The PDK used here is ASAP7 with modified .lib files: the timing, capacitance and power values were changed, while the .lef, .gds and wire RC files are unchanged. All results below are for the modified .lib, and differ from what the original PDK gives.

## config.mk

```make
export PLATFORM = asap7
export DESIGN_NAME = decode_seq_stage
export DESIGN_NICKNAME = d
export VERILOG_FILES = /design/src/rtl/decode_seq_stage.sv
export SDC_FILE = /design/constraint.sdc
export NUM_CORES = 1
export LEC_CHECK = 0
export BC_NLDM_LIB_FILES = /design/modified/asap7sc7p5t_AO_RVT_FF_nldm_211120.lib /design/modified/asap7sc7p5t_INVBUF_RVT_FF_nldm_220122.lib /design/modified/asap7sc7p5t_OA_RVT_FF_nldm_211120.lib /design/modified/asap7sc7p5t_SIMPLE_RVT_FF_nldm_211120.lib /design/modified/asap7sc7p5t_SEQ_RVT_FF_nldm_220123.lib
export CAP_MARGIN = 10
export CORE_MARGIN = 1.5
export CORE_UTILIZATION = 45
export CORNER = BC
export CTS_CLUSTER_SIZE = 10
export DETAILED_ROUTE_END_ITERATION = 8
export DONT_BUFFER_PORTS = 1
export GPL_ROUTABILITY_DRIVEN = 0
export RECOVER_POWER = 25
export SKIP_CTS_REPAIR_TIMING = 1
export SLEW_MARGIN = 10
export SYNTH_ARGS = -nofsm -noshare
export SYNTH_HDL_FRONTEND = slang
export SYNTH_SLANG_ARGS = --single-unit
```

## constraint.sdc

```tcl
# times in ps, capacitances in fF
create_clock -name clk -period 270 [get_ports clk]
set_clock_uncertainty 10 [all_clocks]
set_input_delay 0 -clock clk [delete_from_list [all_inputs] [get_ports clk]]
set_output_delay 0 -clock clk [all_outputs]
set_load 3 [all_outputs]
```

## src/rtl/decode_seq_stage.sv

```systemverilog
// Decode stage: register file, stack pointer, hazard bubbling and the
// multi-cycle RET / RTI / interrupt-entry micro-sequencer.
module decode_seq_stage #(
  parameter int          W           = 16,
  parameter int          NREG        = 8,
  parameter int          SP_W        = 32,
  parameter int          STACK_START = 2047,
  parameter int          CTRL_W      = 26,
  parameter logic [5:0]  OP_RET      = 6'h1C,
  parameter logic [5:0]  OP_RTI      = 6'h1D,
  parameter int          RET_STEPS   = 3,
  parameter int          RTI_STEPS   = 4,
  parameter int          INT_STEPS   = 3,
  localparam int         AW          = $clog2(NREG)
) (
  input  logic              clk,
  input  logic              rst_n,
  input  logic [5:0]        i_opcode,
  input  logic [AW-1:0]     i_src,
  input  logic [AW-1:0]     i_dst,
  input  logic [CTRL_W-1:0] i_ctrl_in,
  input  logic              i_interrupt,
  input  logic              i_branch_taken,
  input  logic              i_load_use,
  input  logic              i_wb_we,
  input  logic [AW-1:0]     i_wb_addr,
  input  logic [W-1:0]      i_wb_data,
  input  logic              i_sp_we,
  input  logic [W-1:0]      i_sp_wdata,
  output logic [W-1:0]      o_rsrc,
  output logic [W-1:0]      o_rdst,
  output logic [CTRL_W-1:0] o_ctrl_out,
  output logic [W-1:0]      o_sp,
  output logic              o_fd_en,
  output logic              o_pc_en,
  output logic              o_flush,
  output logic [1:0]        o_jump_sel,
  output logic [1:0]        o_seq_kind,
  output logic [3:0]        o_seq_step,
  output logic              o_hazard_pop
);

  // State encoding doubles as the seq_kind / jump_sel code.
  typedef enum logic [1:0] {
    S_IDLE = 2'b00,
    S_INT  = 2'b01,
    S_RET  = 2'b10,
    S_RTI  = 2'b11
  } state_t;

  logic [W-1:0]    r_regs [NREG];
  logic [SP_W-1:0] r_sp;
  state_t          r_state;
  logic [3:0]      r_step;
  logic            r_int_pend;

  state_t          w_kind;
  state_t          w_state_next;
  logic [3:0]      w_step;
  logic [3:0]      w_step_next;
  logic [3:0]      w_last_step;
  logic            w_active;
  logic            w_last;
  logic            w_int_start;
  logic            w_bubble;

  // ---------------------------------------------------------------
  // Register file with write-first bypass on both read ports
  // ---------------------------------------------------------------
  always_ff @(posedge clk or negedge rst_n) begin
    if (!rst_n) begin
      for (int i = 0; i < NREG; i++) begin
        r_regs[i] <= '0;
      end
    end else if (i_wb_we) begin
      r_regs[i_wb_addr] <= i_wb_data;
    end
  end

  assign o_rsrc = (i_wb_we && (i_wb_addr == i_src)) ? i_wb_data : r_regs[i_src];
  assign o_rdst = (i_wb_we && (i_wb_addr == i_dst)) ? i_wb_data : r_regs[i_dst];

  // ---------------------------------------------------------------
  // Stack pointer: wide register, loaded sign-extended
  // ---------------------------------------------------------------
  always_ff @(posedge clk or negedge rst_n) begin
    if (!rst_n) begin
      r_sp <= SP_W'(STACK_START);
    end else if (i_sp_we) begin
      r_sp <= SP_W'($signed(i_sp_wdata));
    end
  end

  assign o_sp = r_sp[W-1:0];

  generate
    if (SP_W > W) begin : g_sp_hi
      // Upper SP bits are architectural state with no port of their own.
      logic w_unused_sp_hi;
      assign w_unused_sp_hi = ^r_sp[SP_W-1:W];
    end
  endgenerate

  // ---------------------------------------------------------------
  // Hazard bubbling
  // ---------------------------------------------------------------
  assign w_bubble   = i_branch_taken | i_load_use;
  assign o_ctrl_out = w_bubble ? '0 : i_ctrl_in;

  // ---------------------------------------------------------------
  // Pending-interrupt latch
  // ---------------------------------------------------------------
  always_ff @(posedge clk or negedge rst_n) begin
    if (!rst_n) begin
      r_int_pend <= 1'b0;
    end else if (i_interrupt) begin
      r_int_pend <= 1'b1;
    end else if (w_int_start) begin
      r_int_pend <= 1'b0;
    end
  end

  // ---------------------------------------------------------------
  // Micro-sequencer: state register
  // ---------------------------------------------------------------
  always_ff @(posedge clk or negedge rst_n) begin
    if (!rst_n) begin
      r_state <= S_IDLE;
      r_step  <= '0;
    end else begin
      r_state <= w_state_next;
      r_step  <= w_step_next;
    end
  end

  // ---------------------------------------------------------------
  // Micro-sequencer: start decision, step tracking and outputs
  // ---------------------------------------------------------------
  always_comb begin
    w_kind      = S_IDLE;
    w_step      = '0;
    w_int_start = 1'b0;

    // The start cycle is step 0 of the sequence, so the active kind is
    // resolved combinationally from IDLE.
    case (r_state)
      S_IDLE: begin
        if (r_int_pend && !i_load_use) begin
          w_kind      = S_INT;
          w_int_start = 1'b1;
        end else if ((i_opcode == OP_RET) && !w_bubble) begin
          w_kind = S_RET;
        end else if ((i_opcode == OP_RTI) && !w_bubble) begin
          w_kind = S_RTI;
        end
      end
      default: begin
        w_kind = r_state;
        w_step = r_step;
      end
    endcase
  end

  always_comb begin
    w_last_step = 4'd0;
    case (w_kind)
      S_INT:   w_last_step = 4'(INT_STEPS - 1);
      S_RET:   w_last_step = 4'(RET_STEPS - 1);
      S_RTI:   w_last_step = 4'(RTI_STEPS - 1);
      default: w_last_step = 4'd0;
    endcase
  end

  assign w_active = (w_kind != S_IDLE);
  assign w_last   = w_active && (w_step == w_last_step);

  always_comb begin
    w_state_next = r_state;
    w_step_next  = r_step;
    if (w_active) begin
      if (w_last) begin
        w_state_next = S_IDLE;
        w_step_next  = '0;
      end else begin
        w_state_next = w_kind;
        w_step_next  = w_step + 4'd1;
      end
    end
  end

  always_comb begin
    o_fd_en      = 1'b1;
    o_pc_en      = 1'b1;
    o_flush      = 1'b0;
    o_jump_sel   = 2'b00;
    o_seq_kind   = w_kind;
    o_seq_step   = w_step;
    o_hazard_pop = !((w_kind == S_RET) || (w_kind == S_RTI));

    if (w_active && !w_last) begin
      o_fd_en = 1'b0;
      o_pc_en = 1'b0;
    end
    if (w_last) begin
      o_flush    = 1'b1;
      o_jump_sel = w_kind;
    end
    // A load-use stall freezes fetch regardless of sequencer state.
    if (i_load_use) begin
      o_fd_en = 1'b0;
      o_pc_en = 1'b0;
    end
  end

endmodule

```

## asap7_excerpts/config.mk

```make
# Some lines of asap7/config.mk
# A value set with ?= is a default, which the design's own settings replace.
export DONT_USE_CELLS          = *x1p*_ASAP7* *xp*_ASAP7*
export DONT_USE_CELLS          += SDF* ICG*
export IO_PLACER_H             ?= M4
export IO_PLACER_V             ?= M5
export PLACE_DENSITY ?= 0.60
export MIN_ROUTING_LAYER       ?= M2
export MIN_CLK_ROUTING_LAYER   ?= M4
export MAX_ROUTING_LAYER       ?= M7
```

## asap7_excerpts/tech.lef

```lef
# Some lines of asap7/lef/asap7_tech_1x_201209.lef
LAYER M1
  TYPE ROUTING ;
  DIRECTION VERTICAL ;
  PITCH 0.036 ;
  WIDTH 0.018 ;
END M1
LAYER M2
  TYPE ROUTING ;
  DIRECTION HORIZONTAL ;
  WIDTH 0.018 ;
  PITCH 0.045 0.036 ;
END M2
LAYER M3
  TYPE ROUTING ;
  DIRECTION VERTICAL ;
  PITCH 0.036 ;
  WIDTH 0.018 ;
END M3
LAYER M4
  TYPE ROUTING ;
  DIRECTION HORIZONTAL ;
  PITCH 0.048 ;
  WIDTH 0.024 ;
END M4
LAYER M5
  TYPE ROUTING ;
  DIRECTION VERTICAL ;
  PITCH 0.048 ;
  WIDTH 0.024 ;
END M5
LAYER M6
  TYPE ROUTING ;
  DIRECTION HORIZONTAL ;
  PITCH 0.064 ;
  WIDTH 0.032 ;
END M6
LAYER M7
  TYPE ROUTING ;
  DIRECTION VERTICAL ;
  PITCH 0.064 ;
  WIDTH 0.032 ;
  TYPE ROUTING ;
  DIRECTION VERTICAL ;
END M7
# Some lines of asap7/lef/asap7sc7p5t_28_R_1x_220121a.lef
SITE asap7sc7p5t
  CLASS CORE ;
  SIZE 0.054 BY 0.270 ;
END asap7sc7p5t
```

## asap7_excerpts/setRC.tcl

```tcl
# Some lines of asap7/setRC.tcl
# kohm/um and fF/um, for estimates until the routed wires are extracted.
set_layer_rc -layer M2 -resistance 4.62311E-02 -capacitance 1.84542E-01
set_layer_rc -layer M3 -resistance 3.63251E-02 -capacitance 1.53955E-01
set_layer_rc -layer M4 -resistance 2.03083E-02 -capacitance 1.89434E-01
set_layer_rc -layer M5 -resistance 1.93005E-02 -capacitance 1.71593E-01
set_layer_rc -layer M6 -resistance 1.18619E-02 -capacitance 1.76146E-01
set_layer_rc -layer M7 -resistance 1.25311E-02 -capacitance 1.47030E-01
set_wire_rc -signal -resistance 3.23151E-02 -capacitance 1.73323E-01
set_wire_rc -clock -resistance 5.13971E-02 -capacitance 1.44549E-01
```

## asap7_excerpts/modified/cells.lib

```liberty
/* modified .lib: these are not the original PDK's values */
/* An excerpt, not the whole library; the values are the modified ones that the flow read. Cells:
   for some kinds of gate, the type with the most instances after synthesis (run 1). It also covers
   part of the worst setup path after synthesis (run 1). Some of that path's arcs have their delay
   table, with only the index points near the path's slews and loads. Of an arc's conditions, only
   those that set its delay on the path are kept. Further tables are examples, with their first few
   index points only. All files have the units and conditions of the first. Other cells, attributes
   and tables are omitted. */
/* /design/modified/asap7sc7p5t_AO_RVT_FF_nldm_211120.lib (modified) */
library (asap7sc7p5t_AO_RVT_FF_nldm_211120) {
  delay_model : table_lookup;
  capacitive_load_unit (1,ff);
  leakage_power_unit : "1pW";
  time_unit : "1ps";
  voltage_unit : "1V";
  nom_voltage : 0.77;
  lu_table_template (delay_template_7x7_x1) {
    variable_1 : input_net_transition;
    variable_2 : total_output_net_capacitance;
  }
  power_lut_template (power_template_7x7_x1) {
    variable_1 : input_transition_time;
    variable_2 : total_output_net_capacitance;
  }
  cell (AO21x1_ASAP7_75t_R) {
    area : 0.08748;
    leakage_power () {
      value : 100.058;
    }
    pin (Y) {
      direction : output;
      function : "(A1 * A2) + (B)";
      timing () {
        related_pin : "A2";
        timing_sense : positive_unate;
        timing_type : combinational;
        cell_rise (delay_template_7x7_x1) {
          index_1 ("10, 20, 40");
          index_2 ("1.44, 2.88, 5.76, 11.52");
          values ( \
            "26.4665, 33.1836, 45.8911, 70.8739", \
            "30.1391, 36.9036, 49.5239, 74.4853", \
            "34.5711, 41.4364, 54.3663, 79.4132" \
          );
        }
      }
      internal_power () {
        related_pin : "B";
        when : "(!A1 * !A2)";
        rise_power (power_template_7x7_x1) {
          index_1 ("5, 10");
          index_2 ("0.72, 1.44, 2.88");
          values ( \
            "0.0784747, 0.0821665, 0.0853681", \
            "0.0747067, 0.0777445, 0.0810583" \
          );
        }
      }
    }
    pin (A1) {
      direction : input;
      capacitance : 0.657208;
    }
    pin (A2) {
      direction : input;
      capacitance : 0.672223;
    }
    pin (B) {
      direction : input;
      capacitance : 0.672531;
    }
  }
}
/* /design/modified/asap7sc7p5t_INVBUF_RVT_FF_nldm_220122.lib (modified) */
library (asap7sc7p5t_INVBUF_RVT_FF_nldm_211120) {
  lu_table_template (delay_template_7x7_x1) {
    variable_1 : input_net_transition;
    variable_2 : total_output_net_capacitance;
  }
  cell (BUFx2_ASAP7_75t_R) {
    area : 0.0729;
    leakage_power () {
      value : 65.2339;
    }
    pin (Y) {
      direction : output;
      function : "A";
      timing () {
        related_pin : "A";
        timing_sense : positive_unate;
        timing_type : combinational;
        cell_rise (delay_template_7x7_x1) {
          index_1 ("10, 20, 40");
          index_2 ("2.88, 5.76");
          values ( \
            "22.0201, 27.4369", \
            "25.6083, 31.0113", \
            "30.6029, 36.0237" \
          );
        }
      }
    }
    pin (A) {
      direction : input;
      capacitance : 0.473174;
    }
  }
  cell (INVx1_ASAP7_75t_R) {
    area : 0.04374;
    leakage_power () {
      value : 39.1394;
    }
    pin (Y) {
      direction : output;
      function : "!A";
      timing () {
        related_pin : "A";
        timing_sense : negative_unate;
        timing_type : combinational;
        cell_rise (delay_template_7x7_x1) {
          index_1 ("5, 10, 20");
          index_2 ("0.72, 1.44, 2.88");
          values ( \
            "4.63325, 6.39499, 9.84474", \
            "5.95176, 7.89517, 11.3294", \
            "7.81771, 10.3991, 14.4669" \
          );
        }
      }
    }
    pin (A) {
      direction : input;
      capacitance : 0.615344;
    }
  }
}
/* /design/modified/asap7sc7p5t_OA_RVT_FF_nldm_211120.lib (modified) */
library (asap7sc7p5t_OA_RVT_FF_nldm_211120) {
  lu_table_template (delay_template_7x7_x1) {
    variable_1 : input_net_transition;
    variable_2 : total_output_net_capacitance;
  }
  power_lut_template (power_template_7x7_x1) {
    variable_1 : input_transition_time;
    variable_2 : total_output_net_capacitance;
  }
  cell (OA211x2_ASAP7_75t_R) {
    area : 0.11664;
    leakage_power () {
      value : 94.4882;
    }
    pin (Y) {
      direction : output;
      function : "(A1 * B * C) + (A2 * B * C)";
      timing () {
        related_pin : "C";
        timing_sense : positive_unate;
        timing_type : combinational;
        when : "(A1 * A2 * B)";
        cell_fall (delay_template_7x7_x1) {
          index_1 ("40, 80");
          index_2 ("1.44, 2.88");
          values ( \
            "64.4259, 69.2515", \
            "84.3232, 89.4576" \
          );
        }
      }
      internal_power () {
        related_pin : "C";
        when : "(!A1 * A2 * B)";
        rise_power (power_template_7x7_x1) {
          index_1 ("5, 10, 20");
          index_2 ("1.44, 2.88");
          values ( \
            "0.215265, 0.220893", \
            "0.213269, 0.218706", \
            "0.210791, 0.215384" \
          );
        }
      }
    }
    pin (A1) {
      direction : input;
      capacitance : 0.416698;
    }
    pin (A2) {
      direction : input;
      capacitance : 0.439223;
    }
    pin (B) {
      direction : input;
      capacitance : 0.336503;
    }
    pin (C) {
      direction : input;
      capacitance : 0.344391;
    }
  }
}
/* /design/modified/asap7sc7p5t_SIMPLE_RVT_FF_nldm_211120.lib (modified) */
library (asap7sc7p5t_SIMPLE_RVT_FF_nldm_250407) {
  lu_table_template (delay_template_7x7) {
    variable_1 : input_net_transition;
    variable_2 : total_output_net_capacitance;
  }
  cell (AND3x1_ASAP7_75t_R) {
    area : 0.08748;
    cell_leakage_power : 67.0616;
    leakage_power () {
      value : 67.0616;
    }
    pin (Y) {
      direction : output;
      function : "(A * B * C)";
      timing () {
        related_pin : "A";
        timing_sense : positive_unate;
        timing_type : combinational;
        cell_rise (delay_template_7x7) {
          index_1 ("5, 10");
          index_2 ("0.72, 1.44, 2.88");
          values ( \
            "17.3172, 20.1316, 24.9375", \
            "18.6977, 21.4965, 26.295" \
          );
        }
      }
    }
    pin (A) {
      direction : input;
      capacitance : 0.672922;
    }
    pin (B) {
      direction : input;
      capacitance : 0.63082;
    }
    pin (C) {
      direction : input;
      capacitance : 0.66478;
    }
  }
  cell (MAJx2_ASAP7_75t_R) {
    area : 0.13122;
    cell_leakage_power : 160.183;
    leakage_power () {
      value : 160.183;
    }
    pin (Y) {
      direction : output;
      function : "(A * B) + (A * C) + (B * C)";
      timing () {
        related_pin : "A";
        timing_sense : positive_unate;
        timing_type : combinational;
        cell_rise (delay_template_7x7) {
          index_1 ("5, 10, 20");
          index_2 ("1.44, 2.88");
          values ( \
            "16.9133, 19.53", \
            "18.3832, 20.9959", \
            "21.291, 23.8959" \
          );
        }
      }
    }
    pin (A) {
      direction : input;
      capacitance : 0.613883;
    }
    pin (B) {
      direction : input;
      capacitance : 1.16315;
    }
    pin (C) {
      direction : input;
      capacitance : 1.00167;
    }
  }
  cell (NAND2x1_ASAP7_75t_R) {
    area : 0.08748;
    cell_leakage_power : 67.9112;
    leakage_power () {
      value : 67.9112;
    }
    pin (Y) {
      direction : output;
      function : "(!A) + (!B)";
      timing () {
        related_pin : "A";
        timing_sense : negative_unate;
        timing_type : combinational;
        cell_rise (delay_template_7x7) {
          index_1 ("5, 10");
          index_2 ("0.72, 1.44, 2.88");
          values ( \
            "12.3304, 15.5139, 21.7024", \
            "14.9364, 18.139, 24.3696" \
          );
        }
      }
    }
    pin (A) {
      direction : input;
      capacitance : 0.927923;
    }
    pin (B) {
      direction : input;
      capacitance : 0.929273;
    }
  }
  cell (NOR2x1_ASAP7_75t_R) {
    area : 0.08748;
    cell_leakage_power : 50.4602;
    leakage_power () {
      value : 50.4602;
    }
    pin (Y) {
      direction : output;
      function : "(!A * !B)";
      timing () {
        related_pin : "A";
        timing_sense : negative_unate;
        timing_type : combinational;
        cell_fall (delay_template_7x7) {
          index_1 ("20, 40, 80");
          index_2 ("2.88, 5.76");
          values ( \
            "26.8454, 37.6949", \
            "34.7361, 47.6483", \
            "45.3107, 62.2515" \
          );
        }
      }
    }
    pin (A) {
      direction : input;
      capacitance : 0.838869;
    }
    pin (B) {
      direction : input;
      capacitance : 0.850226;
    }
  }
  cell (OR3x1_ASAP7_75t_R) {
    area : 0.08748;
    cell_leakage_power : 98.289;
    leakage_power () {
      value : 98.289;
    }
    pin (Y) {
      direction : output;
      function : "(A) + (B) + (C)";
      timing () {
        related_pin : "A";
        timing_sense : positive_unate;
        timing_type : combinational;
        cell_rise (delay_template_7x7) {
          index_1 ("5, 10");
          index_2 ("0.72, 1.44, 2.88");
          values ( \
            "9.78582, 11.8248, 15.6465", \
            "11.1644, 13.2059, 17.0349" \
          );
        }
      }
    }
    pin (A) {
      direction : input;
      capacitance : 0.732138;
    }
    pin (B) {
      direction : input;
      capacitance : 0.686769;
    }
    pin (C) {
      direction : input;
      capacitance : 0.72382;
    }
  }
  cell (TIEHIx1_ASAP7_75t_R) {
    area : 0.04374;
    cell_leakage_power : 0.795658;
    leakage_power () {
      value : 0.795658;
    }
    pin (H) {
      direction : output;
      function : "1";
    }
  }
  cell (XNOR2x2_ASAP7_75t_R) {
    area : 0.16038;
    cell_leakage_power : 117.317;
    leakage_power () {
      value : 117.317;
    }
    pin (Y) {
      direction : output;
      function : "(A * B) + (!A * !B)";
      timing () {
        related_pin : "A";
        timing_sense : non_unate;
        timing_type : combinational;
        cell_rise (delay_template_7x7) {
          index_1 ("5, 10");
          index_2 ("1.44, 2.88, 5.76");
          values ( \
            "21.9794, 24.3829, 28.6979", \
            "23.2041, 25.6133, 29.924" \
          );
        }
      }
    }
    pin (A) {
      direction : input;
      capacitance : 0.963194;
    }
    pin (B) {
      direction : input;
      capacitance : 0.902763;
    }
  }
}
/* /design/modified/asap7sc7p5t_SEQ_RVT_FF_nldm_220123.lib (modified) */
library (asap7sc7p5t_SEQ_RVT_FF_nldm_220123) {
  lu_table_template (delay_template_7x7) {
    variable_1 : input_net_transition;
    variable_2 : total_output_net_capacitance;
  }
  power_lut_template (passive_power_template_7x1) {
    variable_1 : input_transition_time;
  }
  cell (DFFASRHQNx1_ASAP7_75t_R) {
    area : 0.37908;
    leakage_power () {
      value : 287.913;
    }
    pin (QN) {
      direction : output;
      function : "IQN";
      timing () {
        related_pin : "CLK";
        timing_sense : non_unate;
        timing_type : rising_edge;
        cell_rise (delay_template_7x7) {
          index_1 ("5, 10");
          index_2 ("0.72, 1.44");
          values ( \
            "43.2244, 47.3567", \
            "44.997, 49.1412" \
          );
        }
      }
    }
    pin (CLK) {
      direction : input;
      capacitance : 0.52831;
      internal_power () {
        when : "(!D * !RESETN * !SETN * !QN)";
        rise_power (passive_power_template_7x1) {
          index_1 ("5, 10, 20");
          values ( \
            "0.197355, 0.194499, 0.191733" \
          );
        }
      }
    }
    pin (D) {
      direction : input;
      capacitance : 0.6546;
    }
    pin (RESETN) {
      direction : input;
      capacitance : 0.843054;
    }
    pin (SETN) {
      direction : input;
      capacitance : 1.22268;
    }
    ff (IQN,IQNN) {
      clear : "!SETN";
      clocked_on : "CLK";
      next_state : "!D";
      preset : "!RESETN";
    }
  }
}
```

Results with the modified .lib:
# Yosys cells after proc, flatten, opt, wreduce, memory -nomap -nowiden
# Index checks and enable logic that the tools add are counted.
dict set report op_classes {
  add_sub_neg 1
  n_lt_le_gt_ge 4
  eq_ne 8
  muxes 28
  bitwise_logic 4
  n_reduce_logical 17
}
# operator n
set ops {}
lappend ops {{bitwise mux 128 bit} 1}
lappend ops {{2-to-1 mux 16 bit} 7}
lappend ops {{binary-select mux 16 bit (select 3 bit)} 2}
lappend ops {{demux 16 bit (select 3 bit)} 1}
lappend ops {{2-to-1 mux 26 bit} 1}
lappend ops {{== test 6 x 5 -> 1 bit, second input constant} 2}
lappend ops {{>= comparator 4 bit, second input constant} 3}
lappend ops {{2-to-1 mux 2 bit} 6}
lappend ops {{NOT 3 -> 4 bit} 3}
lappend ops {{logical AND 1 bit} 8}
lappend ops {{2-to-1 mux 4 bit} 2}
lappend ops {{2-to-1 mux 1 bit} 7}
lappend ops {{== test 3 bit} 2}
lappend ops {{adder 4 x 1 -> 4 bit, second input constant} 1}
lappend ops {{== test 2 bit, second input constant} 2}
lappend ops {{== test 4 bit} 1}
lappend ops {{logical NOT 1 bit} 4}
lappend ops {{less-than comparator 4 x 1 -> 1 bit, second input constant} 1}
lappend ops {{case mux 2 bit (2 select lines)} 1}
lappend ops {{nonzero test 2 bit} 2}
lappend ops {{== test 2 x 1 -> 1 bit, second input constant} 1}
lappend ops {{logical NOT 2 bit} 1}
lappend ops {{OR reduction 2 bit} 1}
lappend ops {{logical OR 1 bit} 1}
lappend ops {{OR 1 bit} 1}
dict set report word_totals {
  register_bits 151
  input_bits 80
  out_inout_bits 86
  elab_cells 74
}

# Logic depth before layout (Yosys ltp)
# Gate-level depths: netlist (run 1).
dict set report depth {
  word_depth 16
  mapped_depth 8
  depth_no_buf 6
}

# Worst setup path after synthesis (run 1)
# No wires, ideal clock.
dict set report synth_timing {
  path_type {register -> output}
  from {reg r_state[0]}
  to {out o_jump_sel[0]}
  arrival_ps 227.5
  required_time_ps 260.0
  setup_slack_ps 32.5
  stages_incl_launch_ff 6
  n_path_buf 2
  cell_sequence {DFFASRHQNx1 -> BUFx2 -> AO21x1 -> NOR2x1 -> OA211x2 -> BUFx3}
}
dict set report synth_via {
  elab_chain_cells 8
  elab_cells_between_ends 12
  classes_between {4 x eq/ne; 4 x mux; 4 x reduce/logical}
}
# item line
set synth_lines {}
lappend synth_lines {{start, declared} 53} ;# state_t r_state;
lappend synth_lines {{start signal, assigned} 131} ;# r_state <= w_state_next;
lappend synth_lines {{logical NOT 2 bit} 146} ;# case (r_state)
lappend synth_lines {{2-to-1 mux 2 bit} 146}
lappend synth_lines {{== test 2 bit or == test 2 x 1 -> 1 bit (tied branches)} 166} ;# case (w_kind)
lappend synth_lines {{OR reduction 2 bit (no line)} -}
lappend synth_lines {{case mux 2 bit (2 select lines)} 166}
lappend synth_lines {{== test 4 bit} 175} ;# assign w_last = w_active && (w_step == w_last_step);
lappend synth_lines {{logical AND 1 bit} 175}
lappend synth_lines {{2-to-1 mux 2 bit *} 204} ;# if (w_last) begin
lappend synth_lines {{end, declared} 37} ;# output logic [1:0] o_jump_sel,
# Every way passes the cells marked *; elsewhere a longest branch is shown, timed or not.

# Worst setup path in the final report (run 1)
dict set report layout_timing {
  from {reg r_regs[22] (netlist name)}
  to {out o_rdst[6]}
}
dict set report layout_via {
  elab_chain_cells 4
}
# item line
set layout_lines {}
lappend layout_lines {{start, declared} 51} ;# logic [W-1:0] r_regs [NREG];
lappend layout_lines {{start signal, assigned by index} 76} ;# r_regs[i_wb_addr] <= i_wb_data;
lappend layout_lines {{binary-select mux 16 bit (select 3 bit)} 81} ;# assign o_rdst = (i_wb_we && (i_wb_addr == i_dst)) ? i_wb_data : r_regs[i_dst];
lappend layout_lines {{2-to-1 mux 16 bit (not written as such) (2 in series)} 81}
lappend layout_lines {{2-to-1 mux 16 bit} 81}
lappend layout_lines {{end, declared} 31} ;# output logic [W-1:0] o_rdst,
# Every way passes these cells. The select of a mux whose other input is x is not followed.

# Cells and area after synthesis (run 1), for the excerpt's cell types
# cell_type n area_um2
set synth_cells_by_type {}
lappend synth_cells_by_type {AO21x1 164 14.347}
lappend synth_cells_by_type {DFFASRHQNx1 151 57.241}
lappend synth_cells_by_type {NAND2x1 151 13.209}
lappend synth_cells_by_type {NOR2x1 133 11.635}
lappend synth_cells_by_type {OA211x2 130 15.163}
lappend synth_cells_by_type {INVx1 130 5.686}
lappend synth_cells_by_type {BUFx2 88 6.415}
lappend synth_cells_by_type {OR3x1 67 5.861}
lappend synth_cells_by_type {AND3x1 39 3.412}
lappend synth_cells_by_type {XNOR2x2 4 0.642}
lappend synth_cells_by_type {MAJx2 1 0.131}
lappend synth_cells_by_type {TIEHIx1 1 0.044}
lappend synth_cells_by_type {{types not in the excerpt (19)} 101 10.293}
lappend synth_cells_by_type {total 1160 144.080}

# Worst setup path after synthesis (run 1), arc by arc
# No wires, ideal clock.
dict set report synth_path_start {
  path_type {register -> output}
  launch_clk_at_ps 0.0
}
# cell_type arc edge_in_out in_slew_ps fanout output_load_fF cell_delay_ps t_out_ps
set synth_arcs {}
lappend synth_arcs {DFFASRHQNx1 {CLK to QN} {rise to rise} 0.0 1 0.47 40.0 40.0}
lappend synth_arcs {BUFx2 {A to Y} {rise to rise} 13.7 7 5.23 27.8 67.8}
lappend synth_arcs {AO21x1 {A2 to Y} {rise to rise} 24.4 4 3.13 39.0 106.8}
lappend synth_arcs {NOR2x1 {A to Y} {rise to fall} 36.0 5 3.37 35.3 142.1}
lappend synth_arcs {OA211x2 {C to Y} {fall to fall} 42.3 1 0.57 62.6 204.8}
lappend synth_arcs {BUFx3 {A to Y} {fall to fall} 15.5 1 3.00 22.7 227.5}
dict set report synth_path_end {
  arrival_ps 227.5
  required_time_ps 260.0
  setup_slack_ps 32.5
}

Results with the modified .lib:
==> metrics.txt, run 1 <==
status finished with violations; failing checks negative hold slack, max-capacitance violations, max-slew violations, negative setup slack; synthesized cell area 144 µm²; endpoints failing setup 37; RSZ-0062 raised after global routing yes; Worst-Margin Slew 528 ps; reg2reg path depth 7; area of the multi-input gates 73.4 µm²; final antenna-violating net count 0; gr ovfl total 0; die width 20.9 µm; routing usage on M3 17.5%; kind of critical path reg2out; worst-path cell chain NAND2x1 -> OA211x2 -> OR3x1 -> AND3x1 -> AO21x2; Worst Hold End r_regs[54]; flops & latches, synth 151; post-DR vias/cell 7.15; synthesized instance count 1160; Final WS setup -36.0 ps; Post-DP HPWL 2.23 mm; # rows 65; max-cap violation count 1; reg2reg end r_state[0]; DIE HEIGHT 20.9 µm; post-synth top area share 39.7%; root buf cell BUFx4; Max H-tree Level 4; most instantiated cells after synthesis 164 x AO21x1, 151 x DFFASRHQNx1, 151 x NAND2x1, 133 x NOR2x1; Post-Place Worst Slack 25.0 ps; ant diodes 0; FF/Latch Area 57.2 µm²; CTS tree built; largest net degree at the start of global routing 152; top_reg_cell synth DFFASRHQNx1; core region area 314 µm²; vias in the first global route 9168; relative slew slack -65.0%; CTS Buf Count 17; final hold viol count 2; filler instances 1719; post-synthesis sequential area ratio 39.7%; crit end category output pin; worst vdd ir 0.00521 V; R2R setup slack 19 ps; crit-path max cell delay 65 ps; Leakage 104 nW; hold_sp i_wb_addr[2]; Routed WL 4.03 mm; CP required 260 ps; Ys Warns 1; GRT Util Overall 9.71%; area delta synth->final 25.0%; Worst EP arrival 296 ps; f_max 3270 MHz; die area 437 µm²; Reg clk slew, reported paths 17 ps; Hold Crit Class in2reg; M4 usage in global routing 4.37%; Final Max Tran Viols 141; WL/cell 2.35 µm; IO Port Bufs 0; CP max FO 3; Initial Utilization 45.9%; Clock Path Buffers 2; Pwr Density 14900 mW/mm²; clock latency at the later pin of the worst-skew pair 81 ps; R2R Path Start r_state[0]; nets 1652; hold slack -0.254 ps; Avg Inst Size Synth 0.124 µm²; most numerous cell in the Yosys netlist AO21x1; clock sink total 151; share of layout cells above drive strength 1 38.8%; DR pass1 iterations 4; vias 12300; startpoint types flop; Final min period 306 ps; Buf/Inv on CP 0; CP max stage cell OA211x2; DRC 0; synth top area cells DFFASRHQNx1 40%, OA211x2 11%, AO21x1 10%, NAND2x1 9.2%, NOR2x1 8.1%; Hold Path Depth 4; Top Usage Layer GRT M2; first-pass GRT wire length 5.30 mm; I/O pin count 166; grt M2 use 23.9%; CP top delay family compound AO/OA/AOI/OAI gates; Distinct cells, synth 31; ys async rst share 100%; Yosys top cell by area DFFASRHQNx1; Final Cycle Share 113%; setup TNS -993 ps; Starting DRT DRC Count 239
[per-layer routing]
layer	part of all wire, %	wire length (µm)
M2	38	1530
M3	46	1850
M4	14	577
M5	1.9	78
M6	0	0
M7	0	0
[area by class of cell]
type | count | area share, %
timing repair buffer | 349 | 15.2
inverter | 132 | 3.25
multi-input combinational | 770 | 40.7
tap | 130 | 2.10
sequential | 151 | 31.8
clock buffer | 21 | 2.58
clock inverter | 11 | 0.696
tie | 151 | 3.67
[placed cells by master, fill, tap and decap left out, types with 2 or more instances in the layout]
cell type and count:
BUFx2 252, DFFASRHQNx1 151, TIEHIx1 151, NAND2x1 150, NOR2x1 133, AO21x1 131
OA211x2 130, INVx1 129, BUFx3 88, OR3x1 67, AND3x1 38, AO21x2 34
AND2x2 30, OA21x2 19, BUFx10 16, INVx5 8, BUFx6f 8, OR2x2 5
AND4x1 5, XOR2x2 4, XNOR2x2 4, OR4x1 4, BUFx16f 4, INVx3 3
NOR3x1 2, INVx2 2, OR5x1 2, AOI21x1 2, AO221x1 2, BUFx4 2
[worst register-to-register path, stage by stage, from the launching register on]
cell	delay [ps]
DFFASRHQNx1	54
BUFx3	29
NAND2x1	15
OA21x2	37
BUFx3	27
XNOR2x2	24
OA21x2	24
BUFx2	18
[cells by family (layout without fill, tap and decap cells)]
| kind of cell | after synthesis | after routing | share of synthesized area, % |
|---|---|---|---|
| other | 1 | 151 | 0.0304 |
| adders and majority gates | 1 | 1 | 0.0911 |
| DFF | 151 | 151 | 39.7 |
| and+or+nand+nor | 440 | 440 | 27.0 |
| buffers and inverters | 238 | 513 | 9.68 |
| xor gates and xnor gates | 9 | 9 | 1.01 |
| AOI/OAI and AO/OA | 320 | 320 | 22.4 |
[worst max path at each step]
stage | startpoint | endpoint | slack (ps) | depth (start not counted)
after CTS | r_int_pend | o_fd_en | -65 | 5
after floorplan | r_state[0] | o_jump_sel[0] | 33 | 5
after detailed placement | r_int_pend | o_fd_en | 25 | 5
final | r_regs[22] | o_rdst[6] | -36 | 5
after global routing | r_int_pend | o_jump_sel[0] | -45 | 5
after global placement | r_int_pend | o_fd_en | 26 | 5
[flip-flops by register name, indices dropped and copies added (netlist names)]
register and count:
r_int_pend 1, r_sp 16, r_state 2, r_regs 128
r_step 4
[where the power goes]
part | internal (mW) | switching [mW] | total, mW
combinational | 0.577 | 0.516 | 1.09
clock | 0.507 | 0.372 | 0.879
sequential | 0.563 | 0.157 | 0.720
[stage by stage]
| stage | total power [mW] | cells | cell area [µm²] | util [%] |
|---|---|---|---|---|
| finish | 2.69 | 1715 | 180 | 57.4 |
| detailed placement | 1.50 | 1357 | 149 | 47.4 |
| global route | 2.79 | 1715 | 180 | 57.4 |
| floorplan | 1.48 | 1310 | 151 | - |
| global placement | 1.50 | 1357 | 149 | 47.4 |
| CTS | 2.39 | 1389 | 155 | 49.3 |
(Power assumes the default switching activity.)
==> inputs of run 2 (changes only) <==
CAP_MARGIN = default   (was 10)
CTS_BUF_LIST = BUFx8_ASAP7_75t_R   (was default)
clock period = 330 ps   (was 270 ps; I/O delays follow)
Results with the modified .lib:
==> run 2 against run 1 <==
  * The run ends with max-capacitance violations, max-slew violations, negative setup slack unresolved
  * Sequential share of layout area rose by 2.5 points
  * Wire length decreased by 4.9%
  * Count of clock-buffer cells in the layout decreased by 4
  * Sequential cell count is the same
  * Utilization is 4.1 points lower
  * Combinational power decreased by 32%
  * Sequential power fell by 17%
  * Register-to-register slack gained 62 ps
  * Hold slack improved by 2.1 ps
  * Setup slack better by 29 ps
  * Clock power shrank 36%
==> metrics.txt, run 2 (synthesis gave the netlist of run 1 again) <==
vias 11600 (-5.8%); final hold viol count 0 (-2); worst vdd ir 0.00360 V (-31%); DRC 0 (unchanged); CP max FO 129 (+126); WL/cell 2.43 µm (+3.1%); Final Cycle Share 102%; Clock Path Buffers 2 (unchanged); RSZ-0062 raised after global routing no; clock sink total 151 (unchanged); Worst EP arrival 327 ps (+31 ps); Reg clk slew, reported paths 17 ps (about the same); gr ovfl total 0 (unchanged); M2 Routed Length 1.49 mm (-2.9%); Starting DRT DRC Count 333 (+39%); M3 routed WL 1.75 mm (-5.3%); Largest register FFs 128 (unchanged); commonest non-fill, non-tap cell in the layout BUFx2; non-filler instance count after layout 1582 (-7.8%); R2R Path Start r_state[0]; share of layout cells above drive strength 1 30.6% (-8.2 points); Hold Crit Class in2reg; setup TNS -19.1 ps (+974 ps); Pwr Density 11400 mW/mm² (-24%); post-DR vias/cell 7.30 (+2.1%); f_max 2970 MHz; Initial Utilization 45.9% (unchanged); max-cap violation count 1 (unchanged); most frequent cells in the layout 208 x BUFx2, 164 x AO21x1, 151 x NAND2x1, 151 x DFFASRHQNx1, 151 x TIEHIx1; relative slew slack -53.6% (+11 points); Largest regs r_regs x128, r_sp x16, r_step x4; status finished with violations; DIE HEIGHT 20.9 µm (unchanged); CTS Buf Count 17 (unchanged); Max H-tree Level 4 (unchanged); Tot Pwr 1.90 mW (-29%); Final min period 337 ps; root buf cell BUFx8; Worst-Margin Slew 492 ps (-36.3 ps); GRT Util Overall 9.67% (-0.039 points); M4 WL post-DR 523 µm (-9.4%); kind of critical path in2out; final antenna-violating net count 0 (unchanged); area delta synth->final 16.0%; CP required 320 ps (+60 ps); IO Port Bufs 0 (unchanged); Routed WL 3.84 mm (-4.9%); crit-path max cell delay 127 ps (+63 ps); CTS tree built; clock latency at the later pin of the worst-skew pair 64 ps (-17 ps); startpoint types input pin; hold_sp i_wb_addr[0]; die area 437 µm² (unchanged); crit end category output pin; first-pass GRT wire length 5.29 mm (-0.17%); vias in the first global route 9135 (-0.36%); die width 20.9 µm (unchanged); failing checks max-capacitance violations, max-slew violations, negative setup slack; nets 1519 (-8.1%); worst-path cell chain OA211x2 -> OR3x1 -> AND3x1 -> AO21x1; I/O pin count 166 (unchanged); ant diodes 0 (unchanged); Leakage 94.6 nW (-8.6%); largest net degree at the start of global routing 152 (unchanged); DR pass1 iterations 4 (unchanged); core region area 314 µm² (unchanged); Setup crit start i_src[0]; Post-DP HPWL 2.18 mm (-2.2%); Final Max Tran Viols 153 (+8.5%); Most flops, register r_regs; Final WS setup -6.99 ps (+29.0 ps); endpoints failing setup 4 (-89%); Placed Cells 1343 (-1.0%); # rows 65 (unchanged); CP max stage cell OA211x2
[run 2: cell types whose count changed in the layout (fill, tap and decap cells not counted), moves of 4 or more]
| cell | change |
|---|---|
| AO21x2 | -33 |
| BUFx16f | -4 |
| BUFx8 | +17 |
| BUFx2 | -44 |
| AO21x1 | +33 |
| BUFx6f | -4 |
| BUFx3 | -84 |
| BUFx10 | -16 |
| INVx4 | +5 |
[run 2: where the power goes]
part | total (mW) | switching, mW | internal, mW | leakage (nW)
Combinational | 0.742 | 0.381 | 0.360 | 64.8
Sequential | 0.601 | 0.142 | 0.459 | 26.6
Clock | 0.560 | 0.301 | 0.259 | 3.24
[run 2: critical path, delay by kind of cell]
kind / cells / cell delay, ps
simple gates: 2 / 38
compound gates: 2 / 165
[run 2: path summary, 6_finish.rpt]
| path | end | depth (start not counted) | slack (ps) |
|---|---|---|---|
| worst max-delay path | o_rsrc[2] | 4 | -7 |
| worst min-delay path | r_regs[51] | 3 | 2 |
| worst max register to register | r_step[2] | 5 | 81 |
| worst min register to register | r_regs[87] | 2 | 61 |
| max in group asynchronous | r_regs[109] | 7 | 48 |
| min in group asynchronous | r_sp[9] | 6 | 26 |
[run 2: final cells by class]
| type | count | area [µm²] |
|---|---|---|
| Clock buffer | 17 | 2.97 |
| Clock inverter | 15 | 1.82 |
| Fill cell | 1731 | 147 |
| Inverter | 132 | 5.85 |
| Multi-Input combinational cell | 770 | 72.8 |
| Sequential cell | 151 | 57.2 |
| Tap cell | 130 | 3.79 |
| Tie cell | 151 | 6.60 |
| Timing Repair Buffer | 216 | 16.1 |
[run 2: per-layer routing]
metal,part of all wire (%),global-route usage (%)
M5,2.0,2.01
M7,0,0
M4,14,4.64
M2,39,23.7
M6,0,0
M3,46,17.4
[run 2: metrics by stage]
stage	utilization, %	worst slack, ps	hold slack, ps	cell area (µm²)
6_report	53.3	-6.99	1.84	167
5_1_grt	53.3	1.92	0.353	167
4_1_cts	48.5	11.0	-90.7	152
3_5_place_dp	47.0	83.0	-20.5	147
3_3_place_gp	47.0	86.0	-19.4	147
2_1_floorplan	-	92.5	-40.2	151
